`src/rtl/scr_pkg.sv`:
```
// scr_pkg: shared constants and lock-state encoding for the 64b/66b receive path
package scr_pkg;
  localparam int TAP_A = 39;
  localparam int TAP_B = 58;
  localparam logic [1:0] SYNC_DATA = 2'b01;
  localparam logic [1:0] SYNC_CTRL = 2'b10;
  typedef enum logic [1:0] {HUNT, SLIP_WAIT, LOCKED} lock_state_t;
endpackage

```
`src/rtl/descrambler_core.sv`:
```
// descrambler_core: combinational x^58+x^39+1 self-synchronous descramble of one 64-bit payload
//   prev    - upper TAP_B bits of the previous scrambled payload (bits 63:64-TAP_B)
//   payload - current scrambled payload, bit 0 first on the wire
//   data    - descrambled payload
module descrambler_core
  import scr_pkg::*;
(
  input  logic [TAP_B-1:0] prev,
  input  logic [63:0]      payload,
  output logic [63:0]      data
);
  logic [TAP_B+63:0] e;
  assign e = {payload, prev};
  assign data = e[TAP_B +: 64] ^ e[TAP_B-TAP_A +: 64] ^ e[63:0];
endmodule

```
`src/rtl/rx_block_lock_descrambler.sv`:
```
// rx_block_lock_descrambler: 66-bit block lock acquisition with bit-slip requests and payload descrambling
//   clock, reset          - clock and synchronous active-high reset
//   in_valid, in_block    - raw block from the gearbox, [65:64] sync header, [63:0] scrambled payload
//   slip                  - one-cycle request to shift gearbox alignment by one bit
//   block_lock            - lock status
//   out_valid             - out_header/out_data carry a block received while locked
//   out_header, out_data  - registered sync header and descrambled payload
//   hdr_err               - the block just emitted had an invalid sync header
module rx_block_lock_descrambler
  import scr_pkg::*;
#(
  parameter int LOCK_CNT  = 64,
  parameter int ERR_LIMIT = 16,
  parameter int WIN_LEN   = 64,
  parameter int SLIP_WAIT = 4
) (
  input  logic        clock,
  input  logic        reset,
  input  logic        in_valid,
  input  logic [65:0] in_block,
  output logic        slip,
  output logic        block_lock,
  output logic        out_valid,
  output logic [1:0]  out_header,
  output logic [63:0] out_data,
  output logic        hdr_err
);
  localparam int SHW = $clog2(LOCK_CNT + 1);
  localparam int BDW = $clog2(ERR_LIMIT + 1);
  localparam int WNW = $clog2(WIN_LEN + 1);
  localparam int WTW = $clog2(SLIP_WAIT + 1);
  lock_state_t state, state_n;
  logic [SHW-1:0] sh_cnt, sh_cnt_n;
  logic [BDW-1:0] bad_cnt, bad_cnt_n;
  logic [WNW-1:0] win_cnt, win_cnt_n;
  logic [WTW-1:0] wait_cnt, wait_cnt_n;
  logic [TAP_B-1:0] prev;
  logic [63:0] data;
  logic hdr_ok, slip_n;
  assign hdr_ok = in_block[65:64] == SYNC_DATA || in_block[65:64] == SYNC_CTRL;
  assign block_lock = state == LOCKED;
  descrambler_core u_core (.prev(prev), .payload(in_block[63:0]), .data(data));
  always_comb begin
    state_n = state;
    sh_cnt_n = sh_cnt;
    bad_cnt_n = bad_cnt;
    win_cnt_n = win_cnt;
    wait_cnt_n = wait_cnt;
    slip_n = 1'b0;
    if (in_valid)
      case (state)
        HUNT:
          if (!hdr_ok) begin
            slip_n = 1'b1;
            sh_cnt_n = '0;
            wait_cnt_n = '0;
            state_n = scr_pkg::SLIP_WAIT;
          end else if (sh_cnt == SHW'(LOCK_CNT - 1)) begin
            state_n = LOCKED;
            sh_cnt_n = '0;
            bad_cnt_n = '0;
            win_cnt_n = '0;
          end else
            sh_cnt_n = sh_cnt + 1'b1;
        scr_pkg::SLIP_WAIT:
          if (wait_cnt == WTW'(SLIP_WAIT - 1)) begin
            state_n = HUNT;
            wait_cnt_n = '0;
          end else
            wait_cnt_n = wait_cnt + 1'b1;
        LOCKED:
          // loss of lock is tested first so it wins over the window wrap
          if (!hdr_ok && bad_cnt == BDW'(ERR_LIMIT - 1)) begin
            slip_n = 1'b1;
            state_n = scr_pkg::SLIP_WAIT;
            bad_cnt_n = '0;
            win_cnt_n = '0;
            wait_cnt_n = '0;
          end else if (win_cnt == WNW'(WIN_LEN - 1)) begin
            bad_cnt_n = '0;
            win_cnt_n = '0;
          end else begin
            win_cnt_n = win_cnt + 1'b1;
            bad_cnt_n = bad_cnt + BDW'(!hdr_ok);
          end
        default: state_n = HUNT;
      endcase
  end
  always_ff @(posedge clock) begin
    if (reset) begin
      state <= HUNT;
      sh_cnt <= '0;
      bad_cnt <= '0;
      win_cnt <= '0;
      wait_cnt <= '0;
      prev <= '0;
      slip <= 1'b0;
      out_valid <= 1'b0;
      out_header <= '0;
      out_data <= '0;
      hdr_err <= 1'b0;
    end else begin
      state <= state_n;
      sh_cnt <= sh_cnt_n;
      bad_cnt <= bad_cnt_n;
      win_cnt <= win_cnt_n;
      wait_cnt <= wait_cnt_n;
      slip <= slip_n;
      out_valid <= in_valid && state == LOCKED;
      if (in_valid) begin
        prev <= in_block[63:64-TAP_B];
        out_header <= in_block[65:64];
        out_data <= data;
        hdr_err <= !hdr_ok;
      end
    end
  end
endmodule
```
`config.mk`:
```
export PLATFORM = asap7
export DESIGN_NAME = rx_block_lock_descrambler
export DESIGN_NICKNAME = d
export VERILOG_FILES = /design/src/rtl/scr_pkg.sv /design/src/rtl/descrambler_core.sv /design/src/rtl/rx_block_lock_descrambler.sv
export SDC_FILE = /design/constraint.sdc
export NUM_CORES = 1
export LEC_CHECK = 0
export BUFFER_PORTS_ARGS = -buffer_cell BUFx2_ASAP7_75t_R
export CORE_MARGIN = 3
export CORE_UTILIZATION = 30
export CORNER = BC
export DETAILED_ROUTE_END_ITERATION = 8
export PLACE_DENSITY = 0.61
export RECOVER_POWER = 50
export SLEW_MARGIN = 20
export SYNTH_ARGS = -nofsm -noshare
export SYNTH_HDL_FRONTEND = slang
export SYNTH_SLANG_ARGS = --single-unit
```
`constraint.sdc`:
```
# times in ps, capacitances in fF
create_clock -name clock -period 575 [get_ports clock]
set_input_delay 115 -clock clock [delete_from_list [all_inputs] [get_ports clock]]
set_output_delay 115 -clock clock [all_outputs]
set_load 3 [all_outputs]
```
======== Word level (Yosys, flattened, before mapping) ========
Index checks and enable logic that the tools add are counted.
storage, ports and cells
  bits of input ports ..................... 69
  bits in registers ....................... 151
  output and inout port bits .............. 70
  logic and storage cells ................. 68
cells by class
  mux-type cells .......................... 24
  $add $sub $neg .......................... 4
  equal/unequal tests ..................... 14
  bitwise gates (word level) .............. 3
  reduce and logical (&&, ||, !) cells .... 12
operators by type and width
  cell                                                                   number
  64-bit XOR                                                             2
  7-bit two-way mux                                                      6
  5-bit two-way mux                                                      4
  7-bit by 1-bit adder with 7-bit output, second input constant          2
  7-bit by 6-bit equality test with 1-bit output, second input constant  2
  7-bit case mux with 2 select lines                                     1
  4-bit AND reduction                                                    3
  5-bit case mux with 2 select lines                                     1
  3-bit two-way mux                                                      3
  3-bit case mux with 3 select lines                                     1
  2-bit two-way mux                                                      4
  2-bit inequality test, second input constant                           4
  2-bit case mux with 3 select lines                                     1
  5-bit by 1-bit adder with 5-bit output                                 1
  5-bit by 4-bit equality test with 1-bit output, second input constant  1
  2-bit by 1-bit equality test with 1-bit output, second input constant  2
  2-bit equality test, second input constant                             2
  3-bit by 1-bit adder with 3-bit output, second input constant          1
  3-bit by 2-bit equality test with 1-bit output, second input constant  1
  3-bit inequality test, second input constant                           1
  3-bit nonzero test                                                     1
  1-bit logical AND                                                      2
  2-bit logical NOT                                                      1
  1-bit two-way mux                                                      2
  8 further kinds                                                        8

======== Depth between registers and ports, before layout ========
Gate-level depths: netlist (run 1).
  depth after elaboration ................. 7
  mapped depth ............................ 6
  depth with buffers taken out ............ 5

======== Cells and area by module ========
A second synthesis (run 1) with hierarchy kept.
unflattened totals
  cell total of the unflattened synthesis .. 822
  area, all modules ....................... 112.426 um^2
by module, submodules not included
  module                     instances  cells an instance  sequential area each (um^2)  area each (um^2)
  rx_block_lock_descrambler  1          694                44.032                       90.032
  descrambler_core           1          128                0.000                        22.395

======== Least setup slack after synthesis (run 1) ========
Ideal clock, no wire load.
  kind .................................... input-to-reg
  start point ............................. input in_valid
  end point ............................... register bad_cnt[3]
  data arrival time ....................... 252.1 ps
  path buffers ............................ 1
  setup time .............................. 15.0 ps
  cell stages on the path ................. 6
  setup slack ............................. 307.9 ps
  data required time ...................... 560.0 ps
  path through ............................ BUFx3 > NAND2x1 > OR4x1 > OR3x1 > XOR2x2 > AND2x2
on the way
  longest elaborated chain between the ends .. 1
ends and longest elaborated chain
  element                        RTL line                          source
  from (decl)                    rx_block_lock_descrambler.sv:19   input logic in_valid,
  4-bit AND reduction (no line)  n/a
  to (signal assigned)           rx_block_lock_descrambler.sv:105  bad_cnt <= bad_cnt_n;
  to (decl)                      rx_block_lock_descrambler.sv:34   logic [BDW-1:0] bad_cnt, bad_cnt_n;
Every way passes these cells.
A chain may end at the register's enable or synchronous reset.

==> impl_metrics.tcl, run 1 <==
set metrics [dict create \
    rows 69 \
    vias 6922 \
    ios 139 \
    drv_cap 0 \
    insertion_delay_ps 64 \
    critPathMaxStageDelay_ps 109 \
    cts-root-buf "BUFx4" \
    drc 0 \
    dp_cells 993 \
    wirelength_mm 2.648 \
    track_usage 0.05092 \
    crit_path_start_kind "input pin" \
    die_width_um 24.92 \
    core-area_sq_um 351.1 \
    setup_viol 0 \
    synth.distinct_cells 25 \
    cts_setup_buffers 0 \
    io_buffers 138 \
    cts-htree-levels 4 \
    fmax_mhz 2564 \
    synthMostInstantiatedCell "DFFHQNx1" \
    netlist_area_sq_um 107.4 \
    yosysTopAreaCell "DFFHQNx1" \
    slew_headroom 0.1446 \
    fin_nets 943 \
    synth_top_area_share 0.4100 \
    crit_type "input pin to register" \
    seq_power_share 0.408 \
    synth_ff_type "DFFHQNx1" \
    clock-sinks 151 \
    final.min_clock_period_ps 390.0 \
    intPower_w 0.0008229 \
    holdBufCountCts 0 \
    first_pass_iters 4 \
    worst_path_max_delay_cell "INVx1" \
    power_density_nw_per_um2 8946 \
    power_switching_w 0.0002939 \
    gp_congestion 0.5347 \
    hpwl_mm 2.123 \
    stdcell_count 1025 \
    ys_ff_latch 151 \
    die_area_sq_um 621.0 \
    rsz0062_at_grt "no" \
    worst_ep_required_time_ps 626 \
    cts_tree "done" \
    crit_chain "BUFx2 > INVx1 > BUFx2 > OA21x2 > OA211x2" \
    grt_pass1_vias 6260 \
    grt_max_degree 109 \
    hold_viol_final 0 \
    avgRoutedWirePerCell_um 2.583 \
    p_clk_frac 0.386 \
    slew_violations 0 \
    drtIter0Drc 185 \
    drive_gt1_frac 0.5265 \
    synth_commonest_cells "DFFHQNx1, NAND2x1, OA211x2, XNOR2x2, INVx1" \
    power.leakage_nw 82.00 \
    ant_nets 0 \
    worst_setup_path_end_kind "register" \
    synth_fp_nets 827 \
    num_antenna_cells 0 \
    skew_ps 4.512 \
    numCtsBuffers 17 \
    hold_path.class "register to register" \
    status "finished, final reports clean" \
    ir_drop_uv 2585 \
    synthCells 758 \
    postSynth.asyncResetShare 0 \
    critical_path_arrival_ps 441 \
    tightest_slew_ps 273.7 \
    area_growth_pct 16.28 \
    synth_warnings 1 \
    p_sw_frac 0.2632 \
    initial_core_util 0.3058 \
    crit_top_cell "BUFx2" \
    syn_area_per_cell_sq_um 0.1417 \
    pwr-share-comb 0.206 \
    synth_seq_area_share 0.4100 \
    grt_pass1_wl_mm 3.796 \
    clock_path_buffers 2 \
    grt.overflow.total 0 \
    cts_resized 0 \
    synthTopCellsByArea "DFFHQNx1, XNOR2x2, OA211x2" \
    tns_ps 0 \
    clk_pin_slew_ps 12 \
    die_y_um 24.92 \
    path_max_fanout 75 \
    vias_per_cell 6.753 \
    fin_crit_sh 0.6783 \
]
-- power by group through the flow --
| stage | clock (W) | sequential [W] | combinational, W |
|---|---|---|---|
| after floorplan | 0 | 0.000464 | 0.000179 |
| after global routing | 0.000447 | 0.000458 | 0.000242 |
| final | 0.000431 | 0.000456 | 0.000230 |
| after detailed placement | 0 | 0.000468 | 0.000231 |
| after CTS | 0.000436 | 0.000456 | 0.000231 |
| after global placement | 0 | 0.000467 | 0.000230 |
-- routing by layer --
| layer | wire length (um) | up-vias | track usage |
|---|---|---|---|
| M5 | 245 | 0 | 0.03230 |
| M7 | 0 | - | 0 |
| M6 | 0 | 0 | 0 |
| M4 | 243 | 108 | 0.02438 |
| M3 | 1028 | 303 | 0.08089 |
| M2 | 1130 | 3776 | 0.1158 |
| M1 | - | 2735 | - |
-- registers in the layout (all words and copies together) (netlist names), 2 cells and up --
register    count
out_data       64
prev           58
state           2
sh_cnt          7
bad_cnt         5
wait_cnt        3
out_header      2
win_cnt         7
-- layout by cell type (no fill, tap or decap) --
cell / instances
AOI21x1: 2
BUFx6f: 1
BUFx2: 141
INVx1: 81
AND4x1: 3
BUFx4: 1
INVx5: 4
XNOR2x2: 110
BUFx4f: 2
AND5x1: 1
AO221x1: 2
BUFx3: 1
CKINVDCx6p67: 1
OR2x2: 7
BUFx10: 16
OR4x1: 6
BUFx24: 2
OA21x2: 6
OR3x1: 8
AND2x2: 10
OA211x2: 130
AO21x1: 5
OR5x1: 2
OAI21x1: 5
XOR2x2: 25
NAND2x1: 130
BUFx12: 2
OR3x4: 1
INVx3: 2
NOR2x1: 7
INVx6: 1
AO221x2: 2
CKINVDCx5p33: 1
AND3x1: 17
DFFHQNx1: 151
OR4x2: 1
-- critical path, delay by kind of cell --
kind	cells	cell delay, ps
buf+inv	3	223
compound gates	2	59
-- path summary, 6_finish.rpt --
path / startpoint / end / slack (ps) / cells past startpoint
max: reset / bad_cnt[4] / 185 / 5
max reg2reg: sh_cnt[1] / bad_cnt[4] / 373 / 5
min reg2reg: sh_cnt[6] / sh_cnt[6] / 41 / 2
min: sh_cnt[6] / sh_cnt[6] / 41 / 2
-- cell families after synthesis --
family	count (synthesis)	synth area share
AND/OR/NAND/NOR	193	0.1599
AO/OA/AOI/OAI	152	0.1643
flip-flops	151	0.4100
XOR/XNOR	135	0.2016
buffers and inverters	127	0.06409
-- stage by stage --
step | setup slack [ps] | power [W] | area, sq um | utilization | hold slack, ps
finish | 185.0 | 0.001117 | 124.9 | 0.3556 | 41.44
global route | 168.0 | 0.001147 | 124.9 | 0.3556 | 44.69
CTS | 257.5 | 0.001123 | 125.0 | 0.3559 | 41.99
detailed placement | 243.1 | 0.0006987 | 118.7 | 0.3380 | 41.51
global placement | 242.6 | 0.0006976 | 118.7 | 0.3380 | 40.99
floorplan | 307.9 | 0.0006433 | 107.4 | - | 39.50
-- area by class of cell --
class                           count  area, sq um
Sequential cell                   151        44.03
Timing Repair Buffer              142        10.44
Fill cell                        1642        226.2
Tap cell                          138        4.024
Clock buffer                       24        5.016
Inverter                           82        3.616
Multi-Input combinational cell    480        56.47
Clock inverter                      8        1.268
Note: power is estimated with default switching activity, not from simulation.
==> run 2, diff against run 1 <==
--- a/config.mk
+++ b/config.mk
@@ -10,7 +10,7 @@
 export CORE_UTILIZATION = 30
 export CORNER = BC
 export DETAILED_ROUTE_END_ITERATION = 8
-export PLACE_DENSITY = 0.61
+export PLACE_DENSITY = 0.62
 export RECOVER_POWER = 50
 export SLEW_MARGIN = 20
 export SYNTH_ARGS = -nofsm -noshare
==> constraint.sdc (replaced) <==
# times in ps, capacitances in fF
create_clock -name clock -period 310 [get_ports clock]
set_input_delay 62 -clock clock [delete_from_list [all_inputs] [get_ports clock]]
set_output_delay 62 -clock clock [all_outputs]
set_load 3 [all_outputs]
==> run 2 against run 1 <==
Compared with the run above: final area is 0.55% higher; wire length down 0.49%; sequential cell count did not move; via count decreased by 0.53%; cell count is 0.29% higher; utilization rose by 0.20 points; global-route usage hardly changed; die area is the same; combinational power rose by 86%; clock skew decreased by 0.31 ps; critical path depth is 2 lower.
==> impl_metrics.tcl, run 2 (same netlist as run 1, synthesis figures left out) <==
set metrics [dict create \
    insertion_delay_ps 64 \
    critical_path_arrival_ps 199 \
    rr_startpoint "sh_cnt[1]" \
    busiest_layer "M2" \
    numCtsBuffers 17 \
    skew_ps 4.198 \
    track_usage 0.05069 \
    hold_path.class "input pin to register" \
    holdWs_ps 14.66 \
    path_max_fanout 11 \
    multiInputGateArea_sq_um 56.47 \
    grt.overflow.total 0 \
    fmax_mhz 3838 \
    power_density_nw_per_um2 16190 \
    rows 69 \
    hp-start "reset" \
    grtUsagem2 0.1099 \
    cts_tree "done" \
    cts-root-buf "BUFx4" \
    crit_chain "INVx1 > AND2x2 > BUFx2" \
    grt_pass1_vias 6220 \
    clock_path_buffers 2 \
    grt_pass1_wl_mm 3.790 \
    grt_use_m3 0.08104 \
    layout_commonest_cell "DFFHQNx1" \
    first_pass_iters 4 \
    num_antenna_cells 0 \
    wirelength_mm 2.635 \
    postLayoutCellArea_sq_um 125.5 \
    tightest_slew_ps 167.8 \
    worst_path_max_delay_cell "DFFHQNx1" \
    core-area_sq_um 351.1 \
    postPlaceCellArea_sq_um 119.7 \
    area_growth_pct 16.92 \
    vias_per_cell 6.697 \
    avgRoutedWirePerCell_um 2.563 \
    ant_nets 0 \
    cp_num_buf_inv 2 \
    clock-sinks 151 \
    gp_congestion 0.5340 \
    tns_ps 0 \
    worst_ep_required_time_ps 248 \
    cts_setup_buffers 0 \
    startpoint "state[1]" \
    worst_setup_path_end_kind "output port" \
    initial_core_util 0.3058 \
    register_area_sq_um 44.03 \
    rsz0062_at_grt "no" \
    largest_reg_flops 64 \
    nFillCells 1643 \
    die_area_sq_um 621.0 \
    drv_cap 0 \
    drive_gt1_frac 0.5281 \
    critPathMaxStageDelay_ps 61 \
    m4_usage 0.03259 \
    drc 0 \
    hpwl_mm 2.119 \
    vias 6885 \
    totalPowerFinal_w 0.002032 \
    holdBufCountCts 0 \
    drtIter0Drc 187 \
    ios 139 \
    ir_drop_uv 4618 \
    grt_max_degree 72 \
    cts-htree-levels 4 \
    crit_path_start_kind "register" \
    io_buffers 138 \
    status "finished, final reports clean" \
    cp_top_family "flip-flops" \
    die_width_um 24.92 \
    slew_violations 0 \
    reg_top3 "out_data x64, prev x58" \
    crit_type "register to output port" \
    final_cell_mix "DFFHQNx1, BUFx2, NAND2x1, OA211x2, XNOR2x2" \
    fin_crit_sh 0.8404 \
    final.min_clock_period_ps 260.5 \
    cts_resized 0 \
    fin_nets 946 \
    die_y_um 24.92 \
    largest-register "out_data" \
    power.leakage_nw 82.68 \
    hold_viol_final 0 \
    setup_viol 0 \
    clk_pin_slew_ps 12 \
    slew_headroom 0.4757 \
]
[run 2: report_power, final]
part	total, W	internal (W)	switching [W]
Combinational	0.000427	0.000255	0.000172
Sequential	0.000845	0.000796	0.0000486
Clock	0.000761	0.000436	0.000325
[run 2: path summary, 6_finish.rpt]
kind / to / slack [ps] / depth (start not counted)
hold reg to reg: sh_cnt[6] / 41 / 2
hold / removal: state[1] / 15 / 2
setup / recovery: block_lock / 49 / 3
setup reg to reg: bad_cnt[4] / 107 / 5
[run 2: worst register-to-register path: stages (launching register included)]
cell      delay [ps]
DFFHQNx1          47
OR4x1             32
OR4x1             37
OA21x2            28
OA21x2            25
OA211x2           30
[run 2: area by class of cell]
| class | instances | share of cell area |
|---|---|---|
| clock buffers | 23 | 0.03681 |
| inverters | 82 | 0.02880 |
| well taps | 138 | 0.03205 |
| multi-input cells | 480 | 0.4498 |
| flip-flops and latches | 151 | 0.3507 |
| repair buffers | 145 | 0.09128 |
| clock inverters | 9 | 0.01057 |
[run 2: through the flow]
stage	worst slack, ps	utilization	instances
global route	38.73	0.3576	1028
CTS	46.80	0.3579	1028
finish	49.46	0.3576	1028
floorplan	95.86	-	758
global placement	82.02	0.3409	996
detailed placement	80.30	0.3409	996
[run 2: layer usage]
metal / wire [um] / share of wire / vias up
M3: 1038 / 0.39 / 335
M7: 0 / 0 / -
M1: - / - / 2741
M2: 1045 / 0.40 / 3693
M4: 330 / 0.13 / 114
M5: 220 / 0.083 / 2
M6: 0 / 0 / 0
